===== src/rtl/tile_pkg.sv =====
// Shared definitions for the tile-matching game: RAM geometry, colour field
// location, controller states and the colour comparison helper.
package tile_pkg;

  localparam int NUM_TILES = 16;
  localparam int TILE_W    = 8;
  localparam int ADDR_W    = 4;
  localparam int COLOR_MSB = 7;
  localparam int COLOR_LSB = 2;
  localparam int NUM_PAIRS = 8;

  localparam logic [TILE_W-1:0] COLOR_MASK =
    TILE_W'((1 << (COLOR_MSB + 1)) - (1 << COLOR_LSB));

  typedef enum logic [3:0] {
    WAIT_A, RD_A, CAP_A, WAIT_B, RD_B, CAP_B, CMP, SHOW, CLR_A, CLR_B, DONE
  } state_t;

  // Two tiles match when their colour fields agree; the low shade bits are cosmetic.
  function automatic logic colorsEqual(input logic [TILE_W-1:0] a,
                                       input logic [TILE_W-1:0] b);
    return ((a ^ b) & COLOR_MASK) == '0;
  endfunction

endpackage


===== src/rtl/show_timer.sv =====
// Loadable down-counter that holds a mismatched pair face-up; zero flags expiry.
module show_timer #(
  parameter int SHOW_CYCLES = 25_000_000
) (
  input  logic clk,
  input  logic reset,
  input  logic load,
  input  logic en,
  output logic zero
);

  localparam int CNT_W = (SHOW_CYCLES > 1) ? $clog2(SHOW_CYCLES) : 1;

  logic [CNT_W-1:0] count;

  always_ff @(posedge clk) begin
    if (reset)
      count <= '0;
    else if (load)
      count <= CNT_W'(SHOW_CYCLES - 1);
    else if (en && !zero)
      count <= count - CNT_W'(1);
  end

  assign zero = (count == '0);

endmodule


===== src/rtl/match_controller.sv =====
// Game-sequencing controller: accepts two tile selections, compares their colours
// through the tile RAM port, clears matched pairs and hides mismatched ones.
module match_controller
  import tile_pkg::*;
#(
  parameter int                SHOW_CYCLES = 25_000_000,
  parameter logic [TILE_W-1:0] CLEAR_COLOR = 8'b00000000
) (
  input  logic                 clk,
  input  logic                 reset,
  input  logic                 sel,
  input  logic [ADDR_W-1:0]    selAddr,
  output logic                 ready,
  output logic [ADDR_W-1:0]    ramAddr,
  output logic [TILE_W-1:0]    ramWrite,
  output logic                 ramWe,
  input  logic [TILE_W-1:0]    ramRead,
  output logic [NUM_TILES-1:0] faceUp,
  output logic [NUM_TILES-1:0] matched,
  output logic [3:0]           pairs,
  output logic [7:0]           moves,
  output logic                 matchPulse,
  output logic                 missPulse,
  output logic                 gameOver
);

  state_t              state, nextState;
  logic [ADDR_W-1:0]   tileA, tileB;
  logic [TILE_W-1:0]   byteA, byteB;
  logic                accept, timerLoad, timerZero, clearing;

  show_timer #(.SHOW_CYCLES(SHOW_CYCLES)) u_timer (
    .clk   (clk),
    .reset (reset),
    .load  (timerLoad),
    .en    (state == SHOW),
    .zero  (timerZero)
  );

  always_ff @(posedge clk) begin
    if (reset) state <= WAIT_A;
    else       state <= nextState;
  end

  always_comb begin
    nextState = state;
    unique case (state)
      WAIT_A: if (accept) nextState = RD_A;
      RD_A:   nextState = CAP_A;
      CAP_A:  nextState = WAIT_B;
      WAIT_B: if (accept) nextState = RD_B;
      RD_B:   nextState = CAP_B;
      CAP_B:  nextState = CMP;
      CMP:    nextState = colorsEqual(byteA, byteB) ? CLR_A : SHOW;
      SHOW:   if (timerZero) nextState = WAIT_A;
      CLR_A:  nextState = CLR_B;
      CLR_B:  nextState = (pairs == 4'(NUM_PAIRS - 1)) ? DONE : WAIT_A;
      DONE:   nextState = DONE;
      default: nextState = WAIT_A;
    endcase
  end

  always_comb begin
    ready     = (state == WAIT_A) || (state == WAIT_B);
    gameOver  = (state == DONE);
    timerLoad = (state == CMP) && !colorsEqual(byteA, byteB);
  end

  assign accept   = sel && ready && !matched[selAddr] && !faceUp[selAddr];
  assign clearing = (nextState == CLR_A) || (nextState == CLR_B);

  // RAM port and scoreboard registers; RAM outputs are set up one edge ahead of their state.
  always_ff @(posedge clk) begin
    if (reset) begin
      ramAddr    <= '0;
      ramWrite   <= '0;
      ramWe      <= 1'b0;
      faceUp     <= '0;
      matched    <= '0;
      pairs      <= '0;
      moves      <= '0;
      matchPulse <= 1'b0;
      missPulse  <= 1'b0;
      tileA      <= '0;
      tileB      <= '0;
      byteA      <= '0;
      byteB      <= '0;
    end else begin
      matchPulse <= 1'b0;
      missPulse  <= 1'b0;
      ramWe      <= clearing;
      ramWrite   <= clearing ? CLEAR_COLOR : '0;
      if (nextState == CLR_A)      ramAddr <= tileA;
      else if (nextState == CLR_B) ramAddr <= tileB;
      else if (accept)             ramAddr <= selAddr;

      if (accept) begin
        faceUp[selAddr] <= 1'b1;
        if (state == WAIT_A) begin
          tileA <= selAddr;
        end else begin
          tileB <= selAddr;
          if (moves != 8'hFF) moves <= moves + 8'd1;
        end
      end

      if (state == CAP_A) byteA <= ramRead;
      if (state == CAP_B) byteB <= ramRead;

      if (state == SHOW && timerZero) begin
        faceUp[tileA] <= 1'b0;
        faceUp[tileB] <= 1'b0;
        missPulse     <= 1'b1;
      end

      if (state == CLR_B) begin
        matched[tileA] <= 1'b1;
        matched[tileB] <= 1'b1;
        faceUp[tileA]  <= 1'b0;
        faceUp[tileB]  <= 1'b0;
        pairs          <= pairs + 4'd1;
        matchPulse     <= 1'b1;
      end
    end
  end

endmodule


===== config.mk =====
export PLATFORM = ihp-sg13g2
export DESIGN_NAME = match_controller
export DESIGN_NICKNAME = d
export VERILOG_FILES = /design/src/rtl/tile_pkg.sv /design/src/rtl/show_timer.sv /design/src/rtl/match_controller.sv
export SDC_FILE = /design/constraint.sdc
export NUM_CORES = 1
export LEC_CHECK = 0
export BUFFER_PORTS_ARGS = -buffer_cell sg13g2_buf_2
export CAP_MARGIN = 0
export CORE_MARGIN = 30
export CORE_UTILIZATION = 55
export CTS_BUF_LIST = sg13g2_buf_8 sg13g2_buf_16
export DETAILED_ROUTE_END_ITERATION = 6
export PLACE_DENSITY = 0.87
export SLEW_MARGIN = 20
export SYNTH_ARGS = -nofsm -noshare
export SYNTH_HDL_FRONTEND = slang
export SYNTH_SLANG_ARGS = --single-unit

===== constraint.sdc =====
create_clock -name clk -period 2 [get_ports clk]
set_input_delay 0.4 -clock clk [delete_from_list [all_inputs] [get_ports clk]]
set_output_delay 0.4 -clock clk [all_outputs]
set_load 0.05 [all_outputs]

==> results.md, run 1 <==
* Largest area contributor in the netlist: dfrbpq_1
* Number of buffers created by CTS at 17
* Share of the yosys chip area belonging to registers at 0.4934
* CP max stage delay at 0.23 ns
* Antenna cells at 0
* CP Class: reg2reg
* Reg2reg end: faceUp[8]
* Initial antenna violation count at 0
* Leakage at 430.0 nW
* Slew Limit Fails at 0
* Cell count after synthesis at 635
* Status: finished, violations left
* CP max stage cell: dfrbpq_1
* Yosys cell types at 36
* Crit-path cells: nand2b_2, and3_2, nand4_1, nand3b_1, nor3_1, buf_1, buf_8, a21oi_1, nor3_1
* R2R depth at 9
* F_max at 0.5762 GHz
* Cell area power density at 427.4 nW/um^2
* GRT overflow at 0
* P_sw at 0.0009396 W
* Area of the multi-input gates at 4440 sq um
* First-pass GRT wire length at 32.15 mm
* Worst Skew at 0.008657 ns
* Most frequent cell after synthesis: nor2_1
* Worst Hold Path Cells at 3
* Gate power share at 0.087
* RSZ-0062 raised after global routing: no
* Clock Power Share at 0.358
* P_int at 0.004145 W
* Max_cap viols at 0
* Initial Utilization at 0.5605
* Drt pass-1 iters at 4
* Worst EP required at 2.15 ns
* Min Hold Slack at 0.2828 ns
* Fin crit period at 1.735 ns
* Final wirelength at 20.87 mm
* Row cnt at 35
* Worst setup EP type: register
* Die width at 194.4 um
* Dominant register cell in the synthesized netlist: dfrbpq_1
* Startpoint types: register
* Min-Delay Endpoint: byteB[3]
* Largest net degree at the start of global routing at 17
* GRT Overall Usage at 0.07470
* CP bufs+invs at 2
* FILL cells at 861
* Final GP Congestion at 0.5177
* DRC violations left at 0
* Fin crit share at 0.8677
* # nets final at 829
* Violated checks: max-fanout violations
* Largest cells by area after synthesis: dfrbpq_1 (49%), nor2_1 (8.6%), a21oi_1 (7.0%)
* H-tree depth at 4
* Root Buffer: buf_8
* Switching part of the total at 0.1848
* Post-CTS Setup Inserts at 0
* ANT nets after route at 0
* I/O pin count at 76
* Count of inserted tapcells at 0
* Top cell by count, worst path: nor3_1
* Synthesized area at 9930 sq um
* Final Cell Area at 11900 sq um
* Die Y at 194.4 um
* CTS Sinks at 100
* Cts repair resizes at 0
* Tightest Pin Transition at 0.2961 ns
* Clock slew at reported path FFs at 0.03 ns
* Cell family with most CP delay: simple AND/OR/NAND/NOR gates
* Clk buf depth at 2
* Final hold vios at 0
* Worst EP arrival at 1.89 ns
* Syn Area/Cell at 15.64 sq um
* CP Max Fanout at 8
* Post-Place Worst Slack at 0.06209 ns
* Vias in the first global route at 4830
* FF/Latch Area at 4899 sq um
* Final core utilization at 0.6716
* Number of DRC markers in iteration 0 at 296
* # hold bufs at CTS at 0
* Port buffer count at 65
* Wire per inst at 25.33 um
* PnR worst setup slack at 0.2645 ns
* Max IR drop VDD at 0.005093 V
* Area of the core at 17720 sq um
* Max-fanout violation count at 1
* Via count at 4992
* R2r setup slk at 0.26 ns
* Setup violations, final at 0
* Share of cells above drive strength 1 at 0.1129
* Worst-Skew Late Latency at 0.30 ns
* DP HPWL at 16.33 mm
* Yosys top cell area share at 0.4934
* Placed inst area at 11080 sq um
* Synth Register Bits at 100
* Relative slew slack at 0.8819
* Type of the most critical hold path: in2reg
* Hold path startpoint: ramRead[3]
* P&R area growth vs syn at 19.82%
* Post-synth top cells: nor2_1 (118), dfrbpq_1 (100), a21oi_1 (77), nand2_1 (53), nor3_1 (39)
* RR Startpoint: state[1]
* Sequential fraction of design power at 0.555
* Die area at 37780 sq um
* Setup TNS at 0 ns
* CTS tree: built
* Synth Warn # at 1
* Drt via density at 6.058
cell type report:
| type | instances | area share |
|---|---|---|
| flip-flops and latches | 100 | 0.4117 |
| clock inverters | 12 | 0.005489 |
| multi-input cells | 471 | 0.3731 |
| clock buffers | 17 | 0.06298 |
| tie cells | 108 | 0.06587 |
| inverters | 9 | 0.004117 |
| repair buffers | 107 | 0.07670 |
per-stage QoR:
stage	cells	total power (W)
after floorplan	741	0.003175
after global placement	795	0.003259
after detailed placement	795	0.003275
after CTS	824	0.005107
after global routing	824	0.005221
final	824	0.005085
registers in the layout, summed over array words and instances (netlist names):
register       count
matched           16
u_timer.count     25
pairs              4
tileB              4
byteB              6
moves              8
missPulse          1
matchPulse         1
faceUp            16
ramWe              1
tileA              4
ramAddr            4
state              4
byteA              6
power by group through the flow:
stage	Sequential [W]	Combinational (W)	Clock (W)
final	0.00282	0.000442	0.00182
after detailed placement	0.00285	0.000428	0
after global placement	0.00285	0.000413	0
after CTS	0.00282	0.000434	0.00185
after global routing	0.00283	0.000483	0.00191
after floorplan	0.00286	0.000318	0
layer usage:
layer / routed length (um) / vias to the layer above / track usage
Metal5: 50 / - / 0.0001890
Metal4: 1207 / 13 / 0.002162
Metal3: 8366 / 224 / 0.1067
Metal2: 11250 / 2264 / 0.2007
Metal1: - / 2491 / -
worst register-to-register path, stage by stage, from the launching register on:
cell and delay [ns]:
dfrbpq_1 0.23, nand2b_2 0.14, and3_2 0.17, nand4_1 0.18, nand3b_1 0.21, nor3_1 0.18, buf_1 0.18, buf_8 0.12
a21oi_1 0.06, nor3_1 0.12
kinds of logic (layout without fill, tap and decap cells):
kind of cell    Yosys count  in the layout  share of synthesized area
simple gates            317            317                     0.2774
compound gates          119            119                     0.1149
flops                   100            100                     0.4934
buf+inv                  62            145                    0.05811
xor+xnor                 25             25                    0.03655
mux                      10             10                    0.01827
other cells               2            108                   0.001462
how the worst max path moves through the flow:
stage               start        end  cells past startpoint
2_1_floorplan  selAddr[1]   moves[1]                      9
3_3_place_gp   selAddr[2]   moves[7]                      9
3_5_place_dp   selAddr[2]  faceUp[8]                     10
4_1_cts          state[0]   tileB[1]                      8
5_1_grt          state[3]   tileB[1]                      8
6_report         state[1]  faceUp[8]                      9
layout by cell type, fill, tap and decap left out, types with 4 or more instances in the layout:
master / instances
a21oi_1: 77
a221oi_1: 4
a22oi_1: 16
and2_1: 9
and4_1: 6
buf_1: 40
buf_16: 16
buf_2: 66
dfrbpq_1: 100
inv_1: 21
mux2_1: 10
nand2_1: 53
nand2b_1: 13
nand3_1: 14
nand3b_1: 6
nand4_1: 7
nor2_1: 118
nor2b_1: 21
nor3_1: 39
nor3_2: 4
nor4_1: 6
o21ai_1: 19
or2_1: 5
or4_1: 7
tiehi: 100
tielo: 8
xnor2_1: 13
xor2_1: 12
(Power assumes the default switching activity.)
==> run 2: changes to the inputs <==
Settings changed: ABC_AREA set to 1.
==> results.md, run 2 <==
* Area of the core at 18490 sq um
* Syn Area/Cell at 14.07 sq um
* Most Crowded Layer GR: Metal2
* GRT Overall Usage at 0.07123
* Type of the most critical hold path: in2reg
* Yosys cell types at 32
* Largest net degree at the start of global routing at 17
* Worst setup EP type: register
* Slew Limit Fails at 0
* Fin cells at 937
* Max_cap viols at 0
* CP Max Fanout at 8
* Largest cells by area after synthesis: dfrbpq_1 (48%), nand2_1 (8.6%), a21oi_1 (7.4%)
* Reg with most FFs: u_timer.count
* Port buffer count at 65
* # hold bufs at CTS at 0
* Cell area power density at 456.0 nW/um^2
* # nets final at 942
* Row cnt at 36
* F_max at 0.5622 GHz
* Fin crit share at 0.8893
* I/O pin count at 76
* Commonest non-fill, non-tap cells in the layout: nand2_1 (122), nor2_1 (100), dfrbpq_1 (100), tiehi (100), inv_1 (99)
* H-tree depth at 4
* Die width at 196.5 um
* Drt pass-1 iters at 5
* Max IR drop VDD at 0.01515 V
* Cts repair resizes at 0
* Initial antenna violation count at 0
* Largest regs: u_timer.count (25), faceUp (16), matched (16)
* Startpoint types: register
* Setup TNS at 0 ns
* DP HPWL at 16.10 mm
* Post-CTS Setup Inserts at 0
* Die Y at 196.5 um
* Final wirelength at 20.33 mm
* Root Buffer: buf_8
* GRT overflow at 0
* Worst-Skew Late Latency at 0.31 ns
* Share of cells above drive strength 1 at 0.1217
* Wire per inst at 21.69 um
* RSZ-0062 raised after global routing: no
* Die area at 38600 sq um
* Max reg flops at 25
* Clk buf depth at 2
* Final hold vios at 0
* Share of the yosys chip area belonging to registers at 0.4783
* Metal2 Usage GRT at 0.1758
* Largest area contributor in the netlist: dfrbpq_1
* Metal4 Use GR at 0.0003408
* Count of inserted tapcells at 0
* Yosys top cell area share at 0.4783
* Worst Skew at 0.02423 ns
* Final Cell Area at 12330 sq um
* P&R area growth vs syn at 20.35%
* ANT nets after route at 0
* Violated checks: max-fanout violations
* CTS tree: built
* First-pass GRT wire length at 32.25 mm
* Cell count after synthesis at 728
* Dominant register cell in the synthesized netlist: dfrbpq_1
* Synth Warn # at 1
* CTS Sinks at 100
* CP Class: reg2reg
* Most frequent cell after synthesis: nand2_1
* Placed inst area at 11510 sq um
* Synth Register Bits at 100
* Setup violations, final at 0
* DRC violations left at 0
* Number of buffers created by CTS at 17
* Metal3 Usage GRT at 0.1152
* Post-synth top cells: nand2_1 (122), dfrbpq_1 (100), nor2_1 (100), inv_1 (87), a21oi_1 (84)
* Cells after DPL at 908
* Antenna cells at 0
* Final GP Congestion at 0.5273
* Number of DRC markers in iteration 0 at 273
* Via count at 5166
* Leakage at 443.9 nW
* Status: finished, violations left
* Initial Utilization at 0.5541
* Fin crit period at 1.779 ns
* Clock slew at reported path FFs at 0.03 ns
* Drt via density at 5.513
* Worst EP arrival at 1.95 ns
* Synthesized area at 10240 sq um
* Max-fanout violation count at 1
* Relative slew slack at 0.8503
* Vias in the first global route at 5107
* Worst EP required at 2.17 ns
* Tightest Pin Transition at 0.3752 ns
* Most common cell after layout, fill and taps aside: nand2_1
==> run 2: changes by cell type after synthesis, moves of 7 or more <==
cell      before  now
nor3_1        39    9
nand2_1       53  122
nand3_1       14   25
xor2_1        12    5
buf_1         34   23
a21oi_1       77   84
inv_1          9   87
nor2_1       118  100
nand2b_1      13    4
nor2b_1       21    7
or4_1          7    0
buf_2          9    1
o21ai_1       19   73
mux2_1        10    0
==> run 2: final timing paths <==
check	start	end	slack, ns	cells after the start
setup reg to reg	u_timer.count[0]	u_timer.count[11]	0.22	9
hold / removal	ramRead[7]	byteB[7]	0.26	3
setup / recovery	u_timer.count[0]	u_timer.count[11]	0.22	9
hold reg to reg	moves[3]	moves[3]	0.29	2
==> run 2: area by class of cell <==
| type | instances | area (sq um) |
|---|---|---|
| clock inverters | 12 | 65.32 |
| repair buffers | 113 | 979.8 |
| clock buffers | 17 | 749.3 |
| flip-flops and latches | 100 | 4899 |
| tie cells | 108 | 783.8 |
| inverters | 90 | 495.3 |
| multi-input cells | 497 | 4355 |
| fillers | 966 | 6158 |
==> run 2: kinds of logic after synthesis <==
family          Yosys count  share of synthesized area
other cells               2                   0.001417
xor+xnor                 18                    0.02551
compound gates          181                     0.1670
flops                   100                     0.4783
simple gates            298                     0.2326
buf+inv                 129                    0.09513
==> run 2: power by group <==
group          internal [W]  switching [W]  total (W)
registers           0.00292      0.0000727    0.00299
clock network       0.00122       0.000613    0.00183
logic              0.000237       0.000565   0.000802
==> run 2: per-stage QoR <==
step / setup WS [ns] / hold slack [ns] / utilization / power [W]
4_1_cts: 0.2231 / 0.2649 / 0.6669 / 0.005634
5_1_grt: 0.03491 / 0.2270 / 0.6669 / 0.005819
2_1_floorplan: 0.4306 / 0.2736 / - / 0.003583
3_5_place_dp: 0.2019 / 0.2865 / 0.6228 / 0.003797
3_3_place_gp: 0.2179 / 0.2827 / 0.6228 / 0.003777
6_report: 0.2214 / 0.2649 / 0.6669 / 0.005621
==> run 2: metal layers <==
layer   wire length (um)  part of all wire
Metal2             10280              0.51
Metal3              9232              0.45
Metal4               775             0.038
Metal5                43            0.0021
==> run 2: critical path: stages, from the launching register on <==
cell and delay [ns]:
dfrbpq_1 0.22, nor2_2 0.12, nand2_2 0.10, nor3_2 0.14, nand4_1 0.28, nor3_2 0.17, a21oi_1 0.29, buf_4 0.18
a21oi_1 0.09, a21oi_1 0.07
